<file path="config.mk">
export PLATFORM = ihp-sg13g2
export DESIGN_NAME = iqdemap_bpsk
export DESIGN_NICKNAME = d
export VERILOG_FILES = /design/src/rtl/iqdemap_bpsk.sv
export SDC_FILE = /design/constraint.sdc
export NUM_CORES = 1
export LEC_CHECK = 0
export BUFFER_PORTS_ARGS = -buffer_cell sg13g2_buf_2
export CAP_MARGIN = 20
export CORE_AREA = 20 20 327 269
export CTS_BUF_LIST = sg13g2_buf_4
export CTS_CLUSTER_SIZE = 8
export DETAILED_ROUTE_END_ITERATION = 8
export DIE_AREA = 0 0 347 289
export SKIP_LAST_GASP = 1
export SYNTH_ARGS = -nofsm -noshare
export SYNTH_HDL_FRONTEND = slang
export SYNTH_SLANG_ARGS = --single-unit
</file>
<file path="constraint.sdc">
create_clock -name CLK -period 1.8 [get_ports CLK]
set_input_delay 0.36 -clock CLK [delete_from_list [all_inputs] [get_ports CLK]]
set_output_delay 0.36 -clock CLK [all_outputs]
set_load 0.01 [all_outputs]
</file>
<file path="src/rtl/iqdemap_bpsk.sv">
// BPSK soft-sample demapper: hard-decides each real-axis sample by sign and packs the
// bits LSB-first into 128-bit words for a downstream writer, zero-padding short bursts.
`timescale 1ns/1ps

module iqdemap_bpsk #(
  parameter int W = 11
) (
  input  logic                CLK,
  input  logic                RST,
  input  logic                ce,
  input  logic                valid_i,
  input  logic signed [W-1:0] xr,
  input  logic signed [W-1:0] xi,
  input  logic                writer_full,
  output logic [127:0]        writer_data,
  output logic                writer_en,
  output logic                valid_raw,
  output logic                raw,
  output logic                overflow,
  output logic                drop
);

  typedef enum logic [1:0] {
    s_idle,
    s_active,
    s_flush
  } state_t;

  state_t       state_q, state_d;
  logic [6:0]   cnt_q;
  logic [127:0] sr_q, sr_d;
  logic         wen_r;

  logic         bit_dec;
  logic         shift_en;
  logic         shift_bit;
  logic         emit;
  logic         drop_set;

  // BPSK carries nothing on the imaginary axis and only the sign of xr matters.
  logic         unused_inputs;
  assign unused_inputs = ^{xi, xr[W-2:0]};

  // Sign decision: zero counts as non-negative and decides 1.
  assign bit_dec = ~xr[W-1];

  assign sr_d = {shift_bit, sr_q[127:1]};

  // NOTE: every signal driven here gets a default first, so no path leaves one
  // unassigned and no latch is inferred.
  always_comb begin
    state_d   = state_q;
    shift_en  = 1'b0;
    shift_bit = 1'b0;
    emit      = 1'b0;
    drop_set  = 1'b0;
    unique case (state_q)
      s_idle: begin
        if (valid_i) begin
          shift_en  = 1'b1;
          shift_bit = bit_dec;
          state_d   = s_active;
        end
      end
      s_active: begin
        if (valid_i) begin
          shift_en  = 1'b1;
          shift_bit = bit_dec;
          if (cnt_q == 7'd127) begin
            emit    = 1'b1;
            state_d = s_idle;
          end
        end else begin
          state_d = s_flush;
        end
      end
      s_flush: begin
        // Pad with zeros until the word is full; anything arriving now is lost.
        shift_en  = 1'b1;
        shift_bit = 1'b0;
        drop_set  = valid_i;
        if (cnt_q == 7'd127) begin
          emit    = 1'b1;
          state_d = s_idle;
        end
      end
      default: state_d = s_idle;
    endcase
  end

  // NOTE: state is updated with non-blocking assignments so every register samples
  // the pre-edge values regardless of statement order.
  // NOTE: the 128-bit shift register is a plain register, not a memory, so it is
  // cleared by reset; a reset mid-word must leave no stale bits behind.
  always_ff @(posedge CLK or negedge RST) begin
    if (!RST) begin
      state_q     <= s_idle;
      cnt_q       <= '0;
      sr_q        <= '0;
      writer_data <= '0;
      wen_r       <= 1'b0;
      valid_raw   <= 1'b0;
      raw         <= 1'b0;
      overflow    <= 1'b0;
      drop        <= 1'b0;
    end else if (ce) begin
      state_q   <= state_d;
      raw       <= bit_dec;
      valid_raw <= valid_i;
      if (shift_en) begin
        sr_q  <= sr_d;
        cnt_q <= cnt_q + 7'd1;
      end
      wen_r <= emit & ~writer_full;
      if (emit) begin
        writer_data <= sr_d;
      end
      if (emit && writer_full) begin
        overflow <= 1'b1;
      end
      if (drop_set) begin
        drop <= 1'b1;
      end
    end
  end

  assign writer_en = wen_r & ce;

endmodule

</file>
==> flow_results.org, run 1 <==
** Status
- Result of the run :: completed

** Power and ir drop
- Total power :: about 12 mW
- VDD IR-drop max :: 4.87 mV
- Summed over all cells, the static leakage comes to 3500 nW.
- For this design the ratio of total power to cell area is ~570 mW/mm².

** Layout
- Area Growth Syn to Fin :: 15.2%
- Filler Cell Count :: roughly 4800
- Once layout is complete, the utilization of the core stands at 0.286.
- Of the cells placed in the final design, the portion with a size suffix greater than 1 is 0.258.
- Most frequent cells in the layout :: 269 x dfrbpq_1, 256 x mux2_1, 151 x buf_2
- Number of nets at the end of the flow :: ~910
- Antenna fix cells :: 0
- Leaving out fill and tap cells, the most frequent cell in the layout is dfrbpq_1.
- After the flow finishes, the layout carries non-filler instances totaling 911.
- Area of all placed cells without fillers :: about 0.022 mm²
- The multi-input combinational cells in the finished layout cover a total of between 0.005 and 0.006 mm².
- Storage cell area :: ~0.013 mm²

** STA
- Hold slack :: 0.0904 ns
- The max-fanout violation count is 0.
- Final critical-path share of the clock period :: 0.794
- The number of pins with negative max-slew slack in the final report was 0.
- In this run the tightest slew margin relative to its limit is 0.906.
- Worst-case setup margin in the final layout :: between 0.3 and 0.4 ns
- Top achievable clock speed :: between 0.6 and 0.7 GHz
- For the final routed database, the setup TNS stands at 0 ns.
- At the pin with the least slew margin, the transition time is ~0.24 ns.
- Number of hold violations in the final report :: 0
- The worst path in the final design needs a cycle of 1.43 ns, including I/O delays and setup.
- Final setup violation count :: 0
- For the final database, setup skew stands at 0.0161 ns.
- Setup repair after global routing left no endpoint under its margin.

** Global route
- The initial antenna violation count was 0.
- Overall Global Routing Usage :: 0.0408
- The first global-routing pass estimated between 40000 and 50000 µm of wire.
- The number of global-route vias before repair was between 6000 and 7000.
- Entering global routing, the biggest net connects 9 pins.
- After global routing the overflow that remains totals 0.

** Clock network
- Master cell of the clock root buffer :: buf_4
- Total clock buffers created by CTS :: 56
- Once the clock tree was built, the setup fixing pass inserted 0 buffers.
- H-tree lvl count :: 3
- Clock-pin slew reported for the worst setup and hold paths after clock tree synthesis :: 0.05 ns
- For this design, the sink count on the clock tree is between 200 and 300.
- The longest clock path from root to sink contains 3 buffers.
- Later-pin clock latency in the skew report :: 0.43 ns
- After clock tree synthesis, the repair step resized 0 gates.
- Clock tree from TritonCTS :: done
- # hold bufs at CTS :: 0

** Placed design
- Area after DPL :: between 0.02 and 0.025 mm²
- Inst Count DP :: slightly above 800
- Placed wire-length estimate after detailed placement :: 22800 µm
- The congestion estimate from routability-driven global placement came to approximately 0.53.
- At the placement stage, the worst setup path has a slack of slightly above 0.2 ns.
- The count of buffers added on input and output ports is between 100 and 150.

** Drt
- Once detail routing completed, the nets flagged for antenna violations numbered 0.
- Wl on Metal2 :: 14700 µm
- Wire segments on Metal4 add up to 11 µm in the final route.
- Vias per inst :: around 5.9
- DRC errors left :: 0
- Total via count after detailed routing :: 5400
- Wire segments on Metal3 add up to between 15000 and 20000 µm in the final route.
- After the first detailed-routing iteration, the DRC count stood at 165.
- Detailed-routing iteration count for the pre-antenna-repair pass :: 4
- The final layout contains routed wiring with a total length of between 30000 and 40000 µm.
- Routed length per instance :: about 34 µm

** Critical path
- The critical path is of the flop to flop type.
- Setup crit end kind :: flop
- For this run, the slowest stage of the critical path takes about 0.20 ns.
- Of all nets on the critical path, the largest fanout is 8.
- Depth of the most critical reg-to-reg path :: 7
- Data arrival time of the critical path :: ~1.7 ns
- Critical Path RT :: around 2.1 ns
- Ordered list of cells on the worst path :: nand4_1 -> nor3_2 -> nand3_1 -> buf_8 -> buf_2 -> buf_1 -> mux2_1
- Critical path launch point type :: flop
- For this design, the slowest cell found on the critical path is dfrbpq_1.

** Floorplanning
- The die is slightly below 300 µm tall.
- Pin placement for this block handled 160 I/O pins.
- Die area :: approximately 0.10 mm²
- Row Count :: between 60 and 70
- In this run the standard cell core region covers between 0.07 and 0.08 mm².
- For this configuration, the core starts out at a cell density of 0.248.
- The flow inserted 0 tap cells.
- The die is roughly 350 µm wide.

** Hold path
- The worst hold path was traced through 2 stages.
- The worst hold path belongs to the class primary input to flop.

** Yosys
- Area share of the leading cell type in the synthesized netlist :: 0.704
- In the synthesized netlist, the number of instances is 601.
- Of the synthesized area, sequential elements account for 0.704.
- The synthesized design contains 269 register bits.
- After synthesis the cells add up to 0.0187 mm².
- Net count after synthesis :: 628
- In the post-synthesis netlist, the biggest area contributors are dfrbpq_1 70%, mux2_1 25%, buf_8 1.4%.
- Yosys cell types :: 25
- For this run, the number of Yosys warnings is 1.
- Area leader, netlist :: dfrbpq_1
- Average instance area after synthesis :: roughly 31 µm²

** Run
- Total of max-cap violations :: 0
-- synth_stat cells --
| library cell | number |
|---|---|
| nand2_2 | 1 |
| xnor2_1 | 4 |
| nand3_1 | 2 |
| a21o_1 | 2 |
| nor2b_1 | 2 |
| a22oi_1 | 1 |
| buf_8 | 11 |
| dfrbpq_1 | 269 |
| nand3b_1 | 1 |
| nand2_1 | 1 |
| inv_1 | 7 |
| nor3_1 | 3 |
| o21ai_1 | 4 |
| a21oi_1 | 2 |
| mux2_1 | 256 |
| xor2_1 | 3 |
| nand4_1 | 1 |
| nor3_2 | 1 |
| buf_2 | 9 |
| buf_4 | 4 |
| nand2b_1 | 3 |
| nor2_1 | 5 |
| nor4_1 | 1 |
| buf_1 | 7 |
| and2_1 | 1 |
-- routing by layer --
metal / GRT usage / vias to the layer above / part of all wire
Metal3: 0.0776 / 4 / 0.52
Metal4: 0 / 0 / 0.00036
Metal1: - / 2939 / -
Metal5: 0 / - / 0
Metal2: 0.0859 / 2457 / 0.48
-- final timing paths --
path | start | to | slack [ns]
max in group asynchronous | RST | sr_q[80] | 0.99
worst min-delay path | xr[10] | raw | 0.09
worst min register to register | cnt_q[5] | cnt_q[5] | 0.28
worst max-delay path | cnt_q[5] | writer_data[11] | 0.37
min in group asynchronous | RST | sr_q[6] | 0.39
worst max register to register | cnt_q[5] | writer_data[11] | 0.37
-- power breakdown --
part | switching (mW) | internal, mW | total (mW)
sequential | 0.158 | 8.48 | 8.63
combinational | 0.409 | 0.586 | 0.995
clock | 1.48 | 1.24 | 2.72
total | 2.05 | 10.3 | 12.4
-- critical path: cells and delay by family, from the launching register on --
kind | cells | cell delay, ns
simple gates | 3 | 0.49
buf+inv | 3 | 0.43
flops | 1 | 0.20
mux | 1 | 0.17
-- registers in the layout (all words and copies together), names as in the netlist --
name	count
sr_q	127
wen_r	1
valid_raw	1
drop	1
overflow	1
cnt_q	7
writer_data	128
state_q	2
raw	1
-- kinds of logic after synthesis --
family                 count (synthesis)  share of synthesized area
multiplexers                         256                      0.248
AO/OA/AOI/OAI                          9                    0.00485
XOR/XNOR                               7                    0.00543
AND/OR/NAND/NOR                       22                     0.0110
flip-flops                           269                      0.704
buffers and inverters                 38                     0.0261
-- layout make-up --
class,instances,area share
clock inverter,33,0.00985
sequential,269,0.611
timing repair buffer,251,0.105
multi-input combinational,294,0.234
inverter,7,0.00177
clock buffer,57,0.0384
Note: power is estimated with default switching activity, not from simulation.
==> inputs of run 2 (changes only) <==
Settings changed: ABC_AREA set to 1, CORE_AREA 20 20 327 269 to 20 20 341 280, DIE_AREA 0 0 347 289 to 0 0 361 300.
Clock period 1.8 ns to 1.3 ns, I/O delays scaled along.
==> flow_results.org, run 2 <==
** STA
- The final worst clock skew came to 0.0177 ns (+0.00161 ns).
- The measured slew at the worst slew-check pin is 0.243 ns (+0.00691 ns).
- Final count of pins violating max slew :: 0 (unchanged)
- Max-fanout violation count :: 0 (unchanged)
- Final setup violation count :: 0 (unchanged)
- Final critical-path share of the clock period :: 0.930 (+0.136)
- The fmax was 0.827 GHz (+18%).
- The post-route setup TNS was 0 ns (unchanged).
- The worst max-slew margin expressed relative to the limit is 0.903 (-0.00276).
- The time the final worst path needs with I/O delays and setup came to 1.21 ns (-0.221 ns).
- The hold violation count in the final report came to 0 (unchanged).
- The worst slack on hold paths came to 0.0724 ns (-0.0181 ns).

** Power and ir drop
- The worst ir drop on vdd was 14.8 mV (+200%).
- The post-route total power is 21.9 mW (+77%).
- The power per cell area came to 911 mW/mm² (+59%).
- Pleak :: 3780 nW (+8.0%)

** Global route
- The pin count of the biggest net entering global routing is 9 (unchanged).
- Global-route congestion overflow total :: 0 (unchanged)
- Number of antenna violations at the first check in global routing :: 0 (unchanged)
- Overall Global Routing Usage :: 0.0439 (+0.00308)
- The number of global-route vias before repair was 8336 (+31%).
- First-pass GRT wire length :: 56400 µm (+20%)

** Clock network
- The total clock buffers created by CTS is 58 (+3.6%).
- Later-pin clock latency in the skew report :: 0.44 ns (about the same)
- TritonCTS Sinks :: 269 (unchanged)
- CTS placed an instance of buf_4 at the clock tree root.
- Clock-pin slew reported for the worst setup and hold paths after clock tree synthesis :: 0.05 ns (about the same)
- H-tree lvl count :: 3 (unchanged)
- Clock tree from TritonCTS :: done
- The number of buffers on the longest clock path is 3 (unchanged).

** Drt
- Remaining antenna violation count after routing :: 0 (unchanged)
- Total wire length :: 36000 µm (+17%)
- The per-cell routed wire length was 24.7 µm (-27%).
- DRC errors left :: 0 (unchanged)
- The number of detailed-routing iterations run before antenna repair came to 5 (+1).
- The initial detailed-routing violation count was 355 (+120%).
- Vias per inst :: 5.29 (-11%)
- Total via count after detailed routing :: 7702 (+43%)

** Critical path
- The critical path goes through nand2_2 -> nor2_2 -> nand3_1 -> nor2_2 -> buf_8 -> buf_2 -> buf_2 -> nand2_1 -> nand2_1.
- Data arrival time of the critical path :: 1.53 ns (-0.20 ns)
- Critical path launch point type :: flop
- The data required time of the worst path was 1.62 ns (-0.48 ns).
- The worst reg2reg path depth was 9 (+2).
- The register-to-register path setup slack came to 0.09 ns (-0.28 ns).
- STA classifies the critical path endpoint as a flop.
- Slowest-stage cell, CP :: dfrbpq_2
- Critical register-to-register path startpoint :: cnt_q[3]
- Max FO, Critical Path :: 5 (-3)
- Crit Reg-Reg Endpoint :: writer_data[118]
- Longest individual stage delay on the worst path :: 0.20 ns (about the same)
- The worst setup path is of the flop to flop kind.

** Floorplanning
- Total core area :: 0.0824 mm² (+9.4%)
- The vertical die dimension came to 300 µm (+3.8%).
- Row Count :: 68 (+4.6%)
- The area of the die is 0.108 mm² (+8.0%).
- The initial standard-cell utilization of the core is 0.247 (-0.00129).
- The total I/O pin count came to 160 (unchanged).
- The number of tapcells is 0 (unchanged).
- Width of the die :: 361 µm (+4.0%)

** Layout
- Leading cell type in the layout, fill and taps excluded :: nand2_1
- Ratio of cells with drive above 1 in the final layout :: 0.284 (+0.0257)
- Number of nets at the end of the flow :: 1451 (+60%)
- Post-layout instance count excluding filler cells :: 1456 (+60%)
- The share of the core filled with cells is 0.292 (+0.00557).
- Most frequent cells in the layout :: 363 x nand2_1, 265 x dfrbpq_1, 168 x buf_2
- Biggest register :: writer_data
- The count of fill cells added during filler insertion was 5465 (+13%).
- From synthesis to final layout, the design area changed by 18.1%.
- The largest registers in the layout are writer_data x128, sr_q x127, cnt_q x7.
- The flip-flop count of the largest register after layout was 128 (unchanged).
- Antenna fix cells :: 0 (unchanged)

** Placed design
- Placed wire-length estimate after detailed placement :: 27300 µm (+20%)
- Count of input and output buffers :: 138 (unchanged)
- The cell count after placement was 1356 (+65%).
- The routability congestion estimate is 0.529 (-0.73%).

** Yosys
- Number of flip-flops and latches in the synthesized netlist :: 269 (unchanged)
- The synthesized design spends more area on one cell type than any other, namely dfrbpq_1.
- Post-synth top flop :: dfrbpq_1
- The average size of a mapped cell was 18.6 µm² (-40%).
- In the post-synthesis netlist, the biggest area contributors are dfrbpq_1 65%, nand2_1 13%, nand2_2 5.6%.
- Register area share after synthesis :: 0.647 (-0.0570)
- Most common cell in the netlist :: nand2_1
- Synth Warn # :: 1 (unchanged)
- Top post-synthesis cells by count :: 364 x nand2_1, 269 x dfrbpq_1, 104 x nand2_2, 74 x inv_1, 71 x nor2_1
- The number of distinct standard cells referenced by the synthesized netlist was 21 (-16%).
- The net count after synthesis was 1120 (+78%).
- Area share of the leading cell type in the synthesized netlist :: 0.647 (-0.0570)
- Post-Synthesis Cells :: 1093 (+82%)
- The synthesized area is 0.0204 mm² (+8.8%).

** Hold path
- For hold timing, the worst endpoint is sr_q[127].
- The tightest min-delay check is of the primary input to flop type.
- Hold Crit Depth :: 3 (+1)
- Worst hold start :: ce

** Run
- The total of max-cap violations was 0 (unchanged).

** Status
- The flow ran to the end, and the final reports show no timing, DRC or antenna violations.
-- run 2: routing by layer --
| metal | vias to the layer above | GRT usage | wire, µm |
|---|---|---|---|
| Metal1 | 4290 | - | - |
| Metal2 | 3392 | 0.105 | 19600 |
| Metal3 | 20 | 0.0734 | 16300 |
| Metal4 | 0 | 0 | 88 |
| Metal5 | - | 0 | 0 |
-- run 2: cell type report --
cell class,instances,area [µm²],share of cell area
repair buffers,330,3590,0.149
flip-flops and latches,269,13200,0.549
inverters,75,410,0.0171
clock buffers,65,943,0.0393
multi-input cells,690,5720,0.238
clock inverters,27,180,0.00748
-- run 2: worst max-delay path by stage --
stage                                   to     start  cells past startpoint  slack [ns]
final                     writer_data[118]  cnt_q[3]                      9        0.09
after global routing       writer_data[76]  cnt_q[3]                      9       -0.02
after CTS                  writer_data[73]  cnt_q[0]                      9        0.03
after detailed placement  writer_data[125]   valid_i                     10       -0.04
after global placement     writer_data[59]   valid_i                     11        0.05
after floorplan           writer_data[119]  cnt_q[0]                      9        0.31
-- run 2: timing repair --
action                                 CTS  global route
gates resized for setup                  1            12
hold buffers                             3             0
setup endpoints to repair                8            63
endpoints found under the hold margin    2             0
pin swaps                                0             4
setup buffers                            0             5
-- run 2: critical path, delay by kind of cell, from the launching register on --
family / cells / cell delay [ns]
AND/OR/NAND/NOR: 6 / 0.55
buffers and inverters: 3 / 0.33
flip-flops: 1 / 0.20
-- run 2: report_power, final --
part,internal [mW],switching [mW],total [mW]
registers,14.0,1.02,15.0
clock network,1.92,2.10,4.02
logic,1.29,1.61,2.90
-- run 2: metrics by stage --
step | area (µm²) | setup WS, ns
floorplan | 20400 | 0.307
CTS | 23900 | 0.0283
detailed placement | 22800 | -0.0383
global placement | 22700 | 0.0521
global route | 24000 | -0.0184
finish | 24000 | 0.0907
-- run 2: kinds of logic (layout without fill, tap and decap cells) --
group / Yosys count / in the layout / share of synthesized area
xor gates and xnor gates: 6 / 6 / 0.00428
AOI/OAI and AO/OA: 134 / 134 / 0.0601
and+or+nand+nor: 549 / 549 / 0.216
buffers and inverters: 134 / 497 / 0.0718
DFF: 269 / 269 / 0.647
muxes: 1 / 1 / 0.000891
==> inputs of run 3 (changes only) <==
Settings changed: CORE_AREA 20 20 341 280 to 20 20 243 201, DIE_AREA 0 0 361 300 to 0 0 263 221, PLACE_DENSITY set to 0.78.
==> flow_results.org, run 3 (synthesis gave the netlist of run 2 again) <==
** Critical path
- The arrival time of the worst setup path came to 1.46 ns (-0.07 ns).
- The data required time of the worst path came to 1.55 ns (-0.07 ns).
- The worst setup path is captured at a flop.
- WS Path Type :: flop to flop
- Critical path launch point type :: flop
- Max FO, Critical Path :: 8 (+3)

** Power and ir drop
- The net load switching power was 4.48 mW (-5.2%).
- The power share of the combinational group is 0.129 (-0.004).
- Power per cell area :: 907 mW/mm² (-0.45%)
- The worst ir drop on vdd came to 20.7 mV (+39%).
- The cell-internal power came to 16.9 mW (-1.7%).
- Clock power frac :: 0.172 (-0.012)
- Switching fraction of total power :: 0.210 (-0.00598)
- The leakage power total is 1160 nW (-69%).
- Portion of total power attributed to sequential cells :: 0.700 (+0.016)

** Floorplanning
- The total I/O pin count is 160 (unchanged).
- Chip height :: 221 µm (-26%)
- Row Count :: 47 (-31%)
- Initial cell density of the core :: 0.514 (+0.267)
- Total core area :: 0.0396 mm² (-52%)
- Die area :: 0.0581 mm² (-46%)
- The width of the chip was 263 µm (-27%).
- The number of tapcells is 0 (unchanged).

** STA
- Final critical path time including I/O delays and setup :: 1.22 ns (+0.00836 ns)
- The final worst slack came to 0.0823 ns (-0.00836 ns).
- Slew @ Worst Pin :: 0.243 ns (-0.000204 ns)
- The number of pins with negative max-slew slack in the final report is 0 (unchanged).
- The final worst clock skew came to 0.0173 ns (-0.000425 ns).
- The max-fanout violation count came to 0 (unchanged).
- The worst max-slew margin expressed relative to the limit was 0.903 (about the same).
- The fmax is 0.821 GHz (-0.69%).
- The fraction of the cycle the final worst path needs came to 0.937 (+0.00643).
- The count of endpoints failing setup in the final report came to 0 (unchanged).
- The hold violation count in the final report came to 0 (unchanged).

** Global route
- The initial antenna violation count is 0 (unchanged).
- Via count of the first global-routing pass :: 8053 (-3.4%)
- Overall Global Routing Usage :: 0.0732 (+0.0294)
- The pin count of the biggest net entering global routing was 9 (unchanged).
- Global-route congestion overflow total :: 0 (unchanged)
- The wire length of the first global-routing pass is 51500 µm (-8.6%).

** Drt
- Wl on Metal2 :: 18400 µm (-6.2%)
- The length of routed Metal4 wiring was 157 µm (+78%).
- Total wire length :: 32300 µm (-10%)
- Detailed-routing iteration count for the pre-antenna-repair pass :: 4 (-1)
- Vias per inst :: 5.34 (+0.86%)
- The initial detailed-routing violation count is 260 (-27%).
- Total via count after detailed routing :: 7624 (-1.0%)
- The number of design rule violations left after detail routing is 0 (unchanged).
- DR WL Metal3 :: 13700 µm (-16%)
- Remaining antenna violation count after routing :: 0 (unchanged)
- Routed length per instance :: 22.6 µm (-8.6%)

** Layout
- The final standard cell area without fillers is 0.0235 mm² (-2.1%).
- Largest register FFs :: 128 (unchanged)
- Ratio of cells with drive above 1 in the final layout :: 0.276 (-0.00794)
- Leading cell type in the layout, fill and taps excluded :: nand2_1
- Number of nets at the end of the flow :: 1424 (-1.9%)
- writer_data holds more flip-flops than any other register.
- Filler Cell Count :: 1998 (-63%)
- The largest registers in the layout are writer_data x128, sr_q x127, cnt_q x7.
- In the layout the commonest cells are 363 x nand2_1, 269 x dfrbpq_1, 177 x buf_2.
- The area growth from synthesis to layout is 15.6%.
- The diode insertion count for antenna repair was 0 (unchanged).

** Clock network
- Clock tree from TritonCTS :: done
- The number of sinks handled by clock tree synthesis came to 269 (unchanged).
- Master cell of the clock root buffer :: buf_4
- The clock input transition at the sequential cells of the worst setup and hold paths came to 0.05 ns (about the same).
- The H-tree depth came to 3 (unchanged).
- The number of buffers on the longest clock path came to 3 (unchanged).
- The clock insertion delay at the later pin of the skew report is 0.39 ns (-0.05 ns).
- Total clock buffers created by CTS :: 55 (-5.2%)

** Placed design
- Area after DPL :: 0.0224 mm² (-1.4%)
- The worst setup slack before clock tree synthesis was -0.0578 ns (-0.0195 ns).
- The total half-perimeter wirelength after legalization and detailed placement was 24700 µm (-9.3%).
- The routability congestion estimate came to 0.516 (-2.4%).
- The count of input and output buffers was 138 (unchanged).

** Run
- Total of max-cap violations :: 0 (unchanged)

** Status
- The flow ran to the end, and the final reports show no timing, DRC or antenna violations.

** Hold path
- Class of the most critical hold timing path :: primary input to flop
-- run 3: cell types whose count changed in the layout (fill, tap and decap cells not counted) --
cell / change
buf_1: -14
buf_16: -2
buf_2: +9
buf_4: -19
buf_8: -4
dfrbpq_1: +4
dfrbpq_2: -4
dlygate4sd3_1: -2
inv_1: +4
inv_2: +2
inv_4: -1
-- run 3: power groups by stage --
stage / Combinational (mW) / Sequential, mW / Clock (mW)
floorplan: 1.77 / 14.8 / 0
global placement: 2.55 / 15.1 / 0
detailed placement: 2.72 / 15.1 / 0
CTS: 2.75 / 15.0 / 3.73
global route: 3.13 / 15.1 / 4.07
finish: 2.75 / 14.9 / 3.67
-- run 3: final timing paths --
path | start | to | slack [ns] | cells past startpoint
min in group asynchronous | RST | sr_q[104] | 0.25 | 3
min | writer_full | overflow | 0.07 | 3
max reg2reg | state_q[1] | sr_q[19] | 0.08 | 11
max in group asynchronous | RST | writer_data[41] | 0.66 | 5
min reg2reg | sr_q[115] | writer_data[114] | 0.28 | 2
max | state_q[1] | sr_q[19] | 0.08 | 11
-- run 3: critical path, stage by stage (launching register included) --
cell      delay, ns
dfrbpq_1       0.22
inv_2          0.05
nand2_2        0.07
nand2_1        0.07
nand2_2        0.08
buf_8          0.11
buf_8          0.09
buf_8          0.08
buf_8          0.07
buf_1          0.11
buf_1          0.08
a21oi_1        0.07
-- run 3: timing repair --
action | CTS | global route
hold endpoints to repair | 0 | 1
setup endpoints to repair | 0 | 83
resized for setup | 0 | 6
setup buffers | 0 | 3
hold buffers | 0 | 1
-- run 3: per-layer routing --
layer / vias up / part of all wire / GRT usage
Metal5: - / 0 / 0
Metal2: 3338 / 0.57 / 0.186
Metal4: 0 / 0.0049 / 0
Metal1: 4245 / - / -
Metal3: 41 / 0.43 / 0.115
-- run 3: final cells by class --
cell class              instances  area (µm²)  area share
inverters                      75         410      0.0174
clock buffers                  57         827      0.0352
repair buffers                306        3190       0.136
clock inverters                32         205     0.00871
flip-flops and latches        269       13200       0.560
multi-input cells             690        5720       0.243
-- run 3: stage by stage --
| step | utilization | power, mW | setup TNS, ns | std cells | hold slack, ns |
|---|---|---|---|---|---|
| 5_1_grt | 0.595 | 22.3 | -0.000355 | 1429 | 0.0265 |
| 6_report | 0.595 | 21.4 | 0 | 1429 | 0.0695 |
| 3_3_place_gp | 0.566 | 17.6 | -0.0277 | 1333 | 0.272 |
| 3_5_place_dp | 0.567 | 17.8 | -1.16 | 1336 | 0.277 |
| 4_1_cts | 0.593 | 21.4 | 0 | 1425 | 0.0129 |
| 2_1_floorplan | - | 16.6 | 0 | 1093 | 0.262 |
